**config.mk**
```make
export PLATFORM = ihp-sg13g2
export DESIGN_NAME = led_seq_ctrl
export DESIGN_NICKNAME = d
export VERILOG_FILES = /design/src/rtl/led_seq_ctrl.sv
export SDC_FILE = /design/constraint.sdc
export NUM_CORES = 1
export LEC_CHECK = 0
export ABC_CLOCK_PERIOD_IN_PS = 6150
export BUFFER_PORTS_ARGS = -buffer_cell sg13g2_buf_2
export CAP_MARGIN = 20
export CORE_UTILIZATION = 68
export DETAILED_ROUTE_END_ITERATION = 8
export PLACE_DENSITY = 0.87
export SYNTH_ARGS = -nofsm -noshare
export SYNTH_HDL_FRONTEND = slang
export SYNTH_SLANG_ARGS = --single-unit
```
**constraint.sdc**
```tcl
create_clock -name CLOCK_50 -period 6.15 [get_ports CLOCK_50]
set_input_delay 0.9225 -clock CLOCK_50 [delete_from_list [all_inputs] [get_ports CLOCK_50]]
set_output_delay 0.9225 -clock CLOCK_50 [all_outputs]
set_load 0.05 [all_outputs]
```
**src/rtl/led_seq_ctrl.sv**
```systemverilog
// LED pattern sequencer: steps one of four 8-bit patterns on a programmable tick,
// with run/pause, single-step and clear control.
`timescale 1ns/1ps

module led_seq_ctrl #(
  parameter int unsigned TICK_DIV = 25_000_000
) (
  input  logic       CLOCK_50,
  input  logic       RESET,
  input  logic       run,
  input  logic       step,
  input  logic       clear,
  input  logic [1:0] mode,
  input  logic [1:0] speed,
  output logic [7:0] LED,
  output logic       tick,
  output logic [1:0] state
);

  typedef enum logic [1:0] {
    IDLE  = 2'b00,
    RUN   = 2'b01,
    PAUSE = 2'b10
  } state_t;

  localparam logic [25:0] DIV = 26'(TICK_DIV);

  state_t      cur_state, nxt_state;
  logic [25:0] cnt, cnt_nxt;
  logic [25:0] period_m1;
  logic [7:0]  led_nxt, adv_led;
  logic        tick_nxt;
  logic        dir_right, dir_nxt, adv_dir;
  logic [1:0]  last_mode, last_mode_nxt;
  logic        do_advance;

  assign period_m1 = (DIV >> speed) - 26'd1;
  assign state     = cur_state;

  function automatic logic [7:0] seed_of(input logic [1:0] m);
    case (m)
      2'b00:   seed_of = 8'h55;
      2'b01:   seed_of = 8'h01;
      2'b10:   seed_of = 8'h01;
      default: seed_of = 8'h00;
    endcase
  endfunction

  // One pattern advance; a mode change since the last advance reseeds instead.
  always_comb begin
    adv_led = LED;
    adv_dir = dir_right;
    if (mode != last_mode) begin
      adv_led = seed_of(mode);
      adv_dir = 1'b0;
    end else begin
      case (mode)
        2'b00: adv_led = (LED == 8'h55) ? 8'hAA : 8'h55;
        2'b01: adv_led = {LED[6:0], LED[7]};
        2'b10: begin
          if (!dir_right) begin
            if (LED == 8'h80) begin
              adv_led = 8'h40;
              adv_dir = 1'b1;
            end else begin
              adv_led = {LED[6:0], 1'b0};
            end
          end else begin
            if (LED == 8'h01) begin
              adv_led = 8'h02;
              adv_dir = 1'b0;
            end else begin
              adv_led = {1'b0, LED[7:1]};
            end
          end
        end
        default: adv_led = LED + 8'd1;
      endcase
    end
  end

  // Tick is registered, so it is computed from next-cycle cnt; cnt wraps on the edge after tick.
  always_comb begin
    nxt_state     = cur_state;
    cnt_nxt       = cnt;
    led_nxt       = LED;
    dir_nxt       = dir_right;
    last_mode_nxt = last_mode;
    do_advance    = 1'b0;
    if (clear) begin
      nxt_state = IDLE;
      cnt_nxt   = '0;
      led_nxt   = 8'h00;
    end else begin
      case (cur_state)
        IDLE: begin
          cnt_nxt = '0;
          if (run) begin
            nxt_state     = RUN;
            led_nxt       = seed_of(mode);
            dir_nxt       = 1'b0;
            last_mode_nxt = mode;
          end
        end
        RUN: begin
          cnt_nxt    = tick ? 26'd0 : cnt + 26'd1;
          do_advance = tick;
          if (!run) nxt_state = PAUSE;
        end
        PAUSE: begin
          if (run)       nxt_state  = RUN;
          else if (step) do_advance = 1'b1;
        end
        default: begin
          nxt_state = IDLE;
          cnt_nxt   = '0;
        end
      endcase
    end
    if (do_advance) begin
      led_nxt       = adv_led;
      dir_nxt       = adv_dir;
      last_mode_nxt = mode;
    end
    tick_nxt = (nxt_state == RUN) && (cnt_nxt >= period_m1);
  end

  always_ff @(posedge CLOCK_50) begin
    if (RESET) begin
      cur_state <= IDLE;
      cnt       <= '0;
      LED       <= 8'h00;
      tick      <= 1'b0;
      dir_right <= 1'b0;
      last_mode <= 2'b00;
    end else begin
      cur_state <= nxt_state;
      cnt       <= cnt_nxt;
      LED       <= led_nxt;
      tick      <= tick_nxt;
      dir_right <= dir_nxt;
      last_mode <= last_mode_nxt;
    end
  end

endmodule

```
==> results of run 1 <==
[registers in the layout, summed over array words and instances (netlist names)]
signal / cells
LED: 8
last_mode: 2
cnt: 26
state: 2
tick: 1
dir_right: 1
[cells in the final DEF (no fill, tap or decap), types with 4 or more instances in the layout]
master / Yosys / routed
nor2_1: 57 / 57
a21oi_1: 54 / 54
o21ai_1: 50 / 50
nand2_1: 44 / 44
dfrbpq_1: 40 / 40
tiehi: 1 / 40
nand3_1: 37 / 37
buf_1: 38 / 32
inv_1: 24 / 24
nand4_1: 23 / 23
a22oi_1: 20 / 20
buf_2: 8 / 19
and2_1: 17 / 17
nor3_1: 16 / 16
nor2b_1: 10 / 10
nand2b_1: 10 / 10
a21o_1: 10 / 10
buf_4: 2 / 9
a221oi_1: 8 / 8
xnor2_1: 6 / 6
nand3b_1: 6 / 6
and4_1: 6 / 6
mux2_1: 5 / 5
nor4_1: 5 / 5
or4_1: 4 / 4
[cell type report]
| cell class | count | area [µm²] | area share [%] |
|---|---|---|---|
| Multi-Input combinational cell | 408 | 3952 | 57.54 |
| Sequential cell | 40 | 1960 | 28.53 |
| Timing Repair Buffer | 51 | 404.6 | 5.892 |
| Tie cell | 40 | 290.3 | 4.227 |
| Clock buffer | 9 | 130.6 | 1.902 |
| Inverter | 24 | 130.6 | 1.902 |
[routing by layer]
layer	up-vias	GRT usage, %
Metal1	1939	-
Metal4	11	0.8475
Metal2	1775	26.93
Metal5	-	0
Metal3	263	17.44
[power by group]
group | internal [mW] | switching, mW
logic | 0.0140 | 0.0319
clock network | 0.0536 | 0.0583
registers | 0.354 | 0.00181
total | 0.421 | 0.0920
[path summary, 6_finish.rpt]
path,to,from,depth (start not counted)
setup / recovery,tick,clear,13
hold / removal,last_mode[0],last_mode[0],2
setup reg to reg,tick,cnt[5],12
hold reg to reg,last_mode[0],last_mode[0],2
[worst max-delay path: stages]
cell and delay [ps]:
buf_2 70, buf_1 160, nor2_1 200, nand2_1 290, o21ai_1 200, a22oi_1 130
or4_1 220, a221oi_1 290, nor2b_1 170, a21oi_1 80, o21ai_1 140, o21ai_1 100
a21oi_2 80
[stage by stage]
step / cell area (µm²) / worst slack, ps
6_report: 6868 / 3231
5_1_grt: 6868 / 3096
4_1_cts: 6868 / 3310
3_5_place_dp: 6737 / 3078
3_3_place_gp: 6737 / 3225
2_1_floorplan: 6851 / 3611
[cells by family after synthesis]
kind of cell | Yosys count | share of synthesized area, %
flip-flops | 40 | 29.84
AO/OA/AOI/OAI | 144 | 21.81
AND/OR/NAND/NOR | 249 | 34.40
multiplexers | 6 | 1.962
buffers and inverters | 78 | 9.891
XOR/XNOR | 9 | 1.989
other | 1 | 0.1105
==> flow_summary.json, run 1 <==
{
  "clkTransAtPathRegs_ps": 50,
  "grtUsageTotal_pct": 11.00,
  "path_max_fanout": 8,
  "core-area_um2": 9253,
  "dr.max_layer_used": "Metal5",
  "clk_latency_ps": 230,
  "cts_resized": 0,
  "drv_fanout": 0,
  "port_buffers": 19,
  "yosys.area.top_type": "dfrbpq_1",
  "die_w_um": 133.3,
  "die_area_um2": 17760,
  "grt_pass1_wl_mm": 22.76,
  "rrSetupSlack_ps": 3470,
  "post-cts-setup-buffer-count": 0,
  "grt_start_max_net_pins": 9,
  "crit_type": "input pin to register",
  "cts-htree-levels": 3,
  "ioPinCount": 20,
  "diodes": 0,
  "syn-cell-area_um2": 6568,
  "ant_nets": 0,
  "p_leak_nw": 165.3,
  "synth_top_area_share_pct": 29.84,
  "wl_per_cell_um": 23.77,
  "placed_cells": 563,
  "grt_overflow": 0,
  "synth.distinct_cells": 36,
  "synthCells": 527,
  "routed_via_density": 6.972,
  "fillCellCount": 494,
  "arrival_ps": 3040,
  "cts_sinks": 40,
  "cts_max_path_buffers": 2,
  "vias": 3988,
  "post-route-util_pct": 74.22,
  "synth_commonest_cells": "nor2_1 (57), a21oi_1 (54), o21ai_1 (50)",
  "crit_required_ps": 6270,
  "setup_tns_ps": 0,
  "hold_buffers": 0,
  "first_iter_violations": 419,
  "worst_pin_slew_ps": 448.4,
  "taps": 0,
  "antenna_found_initial": 0,
  "endpoint_kind": "register",
  "grt_pass1_vias": 3835,
  "ys_seq_elements": 40,
  "remaining_drc_errors": 0,
  "cts_buffers": 9,
  "dr_wl_metal3_mm": 6.072,
  "post-dp-hpwl_mm": 10.58,
  "yosysSeqAreaShare_pct": 29.84,
  "layoutNonFillerInstCount": 572,
  "ys.flop_type": "dfrbpq_1",
  "p_total_mw": 0.5135,
  "fin_skew_ps": 9.438,
  "hold_class": "register to register",
  "fin_crit_sh_pct": 47.46,
  "status": "completed",
  "yosysWarnings": 1,
  "routed-wl-metal4_mm": 1.205,
  "yosysMostFrequentCell": "nor2_1",
  "die_y_um": 133.3,
  "layout_min_cycle_time_ps": 2919,
  "cts_tree": "done",
  "routabilityCongestion": 0.5226,
  "max_freq_ghz": 0.3426,
  "startpoint_type": "input pin",
  "cts-root-buf": "buf_4",
  "p_per_area_nw_per_um2": 74.77,
  "hold_viol": 0,
  "syn_to_final_growth_pct": 4.558,
  "finalSetupViolations": 0,
  "synth.area.top_cells": "dfrbpq_1 (30%), a21oi_1 (7.5%), o21ai_1 (6.9%)",
  "grt_setup_unrepaired": "no",
  "max_slew_margin_pct": 82.12,
  "slew_violations": 0,
  "wl_metal2_mm": 6.247,
  "final_net_count": 583,
  "firstDrtPassIters": 5,
  "start_util_pct": 70.98,
  "whs_ps": 335.1,
  "rows": 25,
  "syn_avg_cell_area_um2": 12.46,
  "maxCapViolations": 0,
  "ir_worst_vdd_mv": 1.292,
  "totalWireLength_mm": 13.59,
  "drive_above_1_share_pct": 6.294
}
No activity file was read; power rests on OpenSTA's default activity.
==> inputs of run 2 (changes only) <==
==> config.mk (replaced) <==
export PLATFORM = ihp-sg13g2
export DESIGN_NAME = led_seq_ctrl
export DESIGN_NICKNAME = d
export VERILOG_FILES = /design/src/rtl/led_seq_ctrl.sv
export SDC_FILE = /design/constraint.sdc
export NUM_CORES = 1
export LEC_CHECK = 0
export ABC_CLOCK_PERIOD_IN_PS = 2400
export BUFFER_PORTS_ARGS = -buffer_cell sg13g2_buf_2
export CAP_MARGIN = 20
export CORE_UTILIZATION = 57
export DETAILED_ROUTE_END_ITERATION = 8
export PLACE_DENSITY = 0.78
export SYNTH_ARGS = -nofsm -noshare
export SYNTH_HDL_FRONTEND = slang
export SYNTH_SLANG_ARGS = --single-unit
==> constraint.sdc (replaced) <==
create_clock -name CLOCK_50 -period 2.4 [get_ports CLOCK_50]
set_input_delay 0.36 -clock CLOCK_50 [delete_from_list [all_inputs] [get_ports CLOCK_50]]
set_output_delay 0.36 -clock CLOCK_50 [all_outputs]
set_load 0.05 [all_outputs]
==> flow_summary.json, run 2 (synthesis gave the netlist of run 1 again) <==
{
  "grt_util_metal4_pct": 0,
  "die_area_um2": 20260,
  "largest_reg_flops": 26,
  "hold_viol": 0,
  "diodes": 0,
  "largest_register": "cnt",
  "die_w_um": 142.3,
  "path_max_fanout": 6,
  "drv_fanout": 0,
  "p_leak_nw": 285.3,
  "ir_worst_vdd_mv": 2.324,
  "grt_pass1_vias": 3745,
  "hp-start": "run",
  "cts-htree-levels": 3,
  "first_iter_violations": 419,
  "setup_ws_ps": 174.6,
  "p_per_area_nw_per_um2": 190.2,
  "final_net_count": 602,
  "layoutNonFillerInstCount": 591,
  "clkTransAtPathRegs_ps": 50,
  "startpoint_type": "register",
  "rows": 28,
  "placed_cells": 576,
  "clk_latency_ps": 240,
  "cts_max_path_buffers": 2,
  "crit_required_ps": 2520,
  "grt_overflow": 0,
  "crit_type": "register to register",
  "remaining_drc_errors": 0,
  "layout_min_cycle_time_ps": 2225,
  "r2r-end": "tick",
  "cts-root-buf": "buf_4",
  "endpoint_kind": "register",
  "totalWireLength_mm": 14.43,
  "mostFrequentLayoutCell": "nor2_1",
  "grt_pass1_wl_mm": 23.50,
  "post-dp-hpwl_mm": 11.09,
  "grtUsageTotal_pct": 10.09,
  "fin_skew_ps": 9.331,
  "maxCapViolations": 0,
  "worst_pin_slew_ps": 382.1,
  "port_buffers": 19,
  "vias": 4062,
  "start_util_pct": 57.98,
  "cts_buffers": 9,
  "finalSetupViolations": 0,
  "metal3_usage_pct": 14.64,
  "firstDrtPassIters": 5,
  "setup_tns_ps": 0,
  "fin_crit_sh_pct": 92.73,
  "arrival_ps": 2350,
  "grt_start_max_net_pins": 9,
  "taps": 0,
  "final_cell_mix": "nor2_1 (56), a21oi_1 (54), o21ai_1 (50)",
  "routabilityCongestion": 0.4652,
  "syn_to_final_growth_pct": 6.934,
  "rr_worst_depth": 12,
  "cts_tree": "done",
  "crit_start": "cnt[5]",
  "ant_nets": 0,
  "ioPinCount": 20,
  "wl_per_cell_um": 24.42,
  "drive_above_1_share_pct": 6.768,
  "dp_slack_ps": 144.6,
  "max_slew_margin_pct": 84.76,
  "slew_violations": 0,
  "whs_ps": 268.1,
  "hold_buffers": 0,
  "status": "completed",
  "die_y_um": 142.3,
  "grtUsagemetal2_pct": 27.18,
  "top_regs": "cnt: 26 flops, LED: 8 flops",
  "cts_sinks": 40,
  "busiest_layer": "Metal2",
  "rrSetupSlack_ps": 170,
  "max_freq_ghz": 0.4494,
  "r2r-start": "cnt[5]",
  "routed_via_density": 6.873,
  "hold_class": "input pin to register",
  "core-area_um2": 11330,
  "antenna_found_initial": 0,
  "endpoint": "tick"
}
[run 2: cell count changes in the layout (fill, tap and decap cells not counted)]
| cell | previous run | this run |
|---|---|---|
| buf_1 | 32 | 49 |
| buf_2 | 19 | 21 |
| nor2_1 | 57 | 56 |
| nor2_2 | 1 | 2 |
| nor4_1 | 5 | 4 |
| nor4_2 | 2 | 3 |
[run 2: worst min path at each step]
stage	end	slack [ps]	depth (start not counted)
after global routing	state[1]	250	2
after detailed placement	last_mode[1]	320	2
after CTS	state[1]	260	2
final	state[1]	270	2
after global placement	last_mode[0]	310	2
after floorplan	last_mode[0]	300	2
[run 2: timing repair]
item                                    in CTS  in global routing
gates resized for setup                      0                  2
setup buffers                                0                  6
endpoints found under the setup margin       0                  1
[run 2: area by class of cell]
| cell class | count | area [µm²] |
|---|---|---|
| fillers | 662 | 4306 |
| multi-input cells | 408 | 3966 |
| flip-flops and latches | 40 | 1960 |
| repair buffers | 70 | 546.1 |
| tie cells | 40 | 290.3 |
| clock buffers | 9 | 130.6 |
| inverters | 24 | 130.6 |
[run 2: power breakdown]
part	switching, mW	internal (mW)
combinational	0.0823	0.0365
clock	0.168	0.138
sequential	0.00568	0.906
[run 2: through the flow]
step,utilization [%],area [µm²],power [mW]
final,62.00,7024,1.336
after global routing,62.00,7024,1.379
after CTS,61.47,6964,1.340
after detailed placement,60.31,6833,1.039
after global placement,60.31,6833,1.037
after floorplan,-,6851,1.007
[run 2: metal layers]
| layer | wire [µm] | vias up |
|---|---|---|
| Metal5 | 48 | - |
| Metal2 | 7200 | 1857 |
| Metal4 | 1112 | 4 |
| Metal3 | 6071 | 217 |
| Metal1 | - | 1984 |
[run 2: worst max-delay path: stages (launching register included)]
cell and delay [ps]:
dfrbpq_1 250, nand4_1 240, buf_1 120, nor3_1 210
nand4_1 240, nor2_2 160, nand4_1 240, nor2_1 130
xor2_1 90, a22oi_1 170, nand2_1 90, o21ai_1 120
a21oi_2 50
==> inputs of run 3 (changes only) <==
--- a/config.mk
+++ b/config.mk
@@ -11,6 +11,7 @@
 export CORE_UTILIZATION = 57
 export DETAILED_ROUTE_END_ITERATION = 8
 export PLACE_DENSITY = 0.78
+export RECOVER_POWER = 50
 export SYNTH_ARGS = -nofsm -noshare
 export SYNTH_HDL_FRONTEND = slang
 export SYNTH_SLANG_ARGS = --single-unit
==> flow_summary.json, run 3 (synthesis gave the netlist of run 1 again) <==
{
  "status": "completed",
  "crit_required_ps": 2520,
  "die_area_um2": 20260,
  "ir_worst_vdd_mv": 2.323,
  "taps": 0,
  "syn_to_final_growth_pct": 6.602,
  "ioPinCount": 20,
  "rows": 28,
  "routabilityCongestion": 0.4652,
  "clkTransAtPathRegs_ps": 50,
  "diodes": 0,
  "core-area_um2": 11330,
  "switchingPower_mw": 0.2544,
  "mostFrequentLayoutCell": "buf_1",
  "crit_slowest_cell": "dfrbpq_1",
  "crit_path_frequent_cell": "o21ai_1",
  "top_regs": "cnt: 26 flops, LED: 8 flops",
  "cts_sinks": 40,
  "critPathMaxStageDelay_ps": 250,
  "firstDrtPassIters": 4,
  "p_comb_share_pct": 8.8,
  "switching_share_pct": 19.07,
  "p_per_area_nw_per_um2": 190.5,
  "power.internal_mw": 1.079,
  "post-dp-hpwl_mm": 11.09,
  "p_leak_nw": 285.0,
  "layout_min_cycle_time_ps": 2216,
  "arrival_ps": 2340,
  "grtUsageTotal_pct": 10.09,
  "drive_above_1_share_pct": 4.569,
  "ant_nets": 0,
  "totalWireLength_mm": 14.43,
  "slew_violations": 0,
  "grt_pass1_wl_mm": 23.50,
  "p_total_mw": 1.334,
  "grt_start_max_net_pins": 9,
  "share_seq_of_total_power_pct": 68.3,
  "final_cell_mix": "buf_1 (61), nor2_1 (56), a21oi_1 (54)",
  "crit_type": "register to register",
  "largest_reg_flops": 26,
  "port_buffers": 19,
  "fin_crit_sh_pct": 92.34,
  "dp_slack_ps": 144.6,
  "cts_tree": "done",
  "routed-wl-metal4_mm": 1.075,
  "setup_ws_ps": 183.8,
  "die_y_um": 142.3,
  "clk_latency_ps": 240,
  "clkPwrFrac_pct": 22.8,
  "routed_via_density": 6.893,
  "hold_class": "input pin to register",
  "fin_skew_ps": 9.404,
  "drv_fanout": 0,
  "max_freq_ghz": 0.4512,
  "remaining_drc_errors": 0,
  "cts_max_path_buffers": 2,
  "hold_buffers": 0,
  "final_net_count": 602,
  "path_max_fanout": 6,
  "dr_wl_metal3_mm": 6.090,
  "maxCapViolations": 0,
  "vias": 4074,
  "start_util_pct": 57.98,
  "cts-htree-levels": 3,
  "cpLargestDelayFamily": "compound AO/OA/AOI/OAI gates",
  "hold_viol": 0,
  "endpoint_kind": "register",
  "finalSetupViolations": 0,
  "die_w_um": 142.3,
  "first_iter_violations": 402,
  "antenna_found_initial": 0,
  "startpoint_type": "register",
  "wl_per_cell_um": 24.42,
  "worst_pin_slew_ps": 392.0,
  "worst-path-buf-inv": 2,
  "crit_chain": "nand4_1 > buf_1 > nor4_2 > buf_2 > a21o_1 > a22oi_1 > or4_1 > a221oi_1 > nor2b_1 > a21oi_1 > o21ai_1 > o21ai_1 > a21oi_2",
  "cts_buffers": 9,
  "grt_pass1_vias": 3745,
  "largest_register": "cnt",
  "max_slew_margin_pct": 84.37,
  "wl_metal2_mm": 7.222,
  "cts-root-buf": "buf_4",
  "grt_overflow": 0
}
-- run 3: power groups by stage --
stage,clock network (mW),logic [mW],registers (mW)
after floorplan,0,0.0802,0.926
after global placement,0,0.114,0.923
after detailed placement,0,0.116,0.923
after CTS,0.313,0.116,0.911
after global routing,0.336,0.131,0.911
final,0.304,0.118,0.911
-- run 3: timing repair --
item | CTS | global route
setup buffers | 0 | 6
setup endpoints to repair | 0 | 1
gates resized for setup | 0 | 2
hold endpoints to repair | 0 | 0
-- run 3: path summary, 6_finish.rpt --
kind | from | end | slack, ps | cells past startpoint
max reg2reg | cnt[5] | tick | 180 | 13
max | cnt[5] | tick | 180 | 13
min | run | state[1] | 270 | 2
min reg2reg | last_mode[1] | last_mode[1] | 330 | 2
-- run 3: layer usage --
layer   global-route usage, %  up-vias  share of wire (%)
Metal3                  14.64      221                 42
Metal1                      -     1985                  -
Metal2                  27.18     1863                 50
Metal4                      0        5                7.4
Metal5                      0        -               0.29
-- run 3: through the flow --
stage	std cells	utilization [%]	hold slack [ps]	instance area (µm²)	TNS, ps
6_report	591	61.80	270.0	7002	0
5_1_grt	591	61.80	252.4	7002	-26.13
4_1_cts	585	61.47	258.2	6964	0
3_5_place_dp	576	60.31	321.9	6833	0
3_3_place_gp	576	60.31	310.5	6833	0
2_1_floorplan	566	-	295.4	6851	0
-- run 3: area by class of cell --
cell class              count  area (µm²)
fillers                   668        4327
multi-input cells         408        3966
flip-flops and latches     40        1960
repair buffers             70       524.4
tie cells                  40       290.3
clock buffers               9       130.6
inverters                  24       130.6
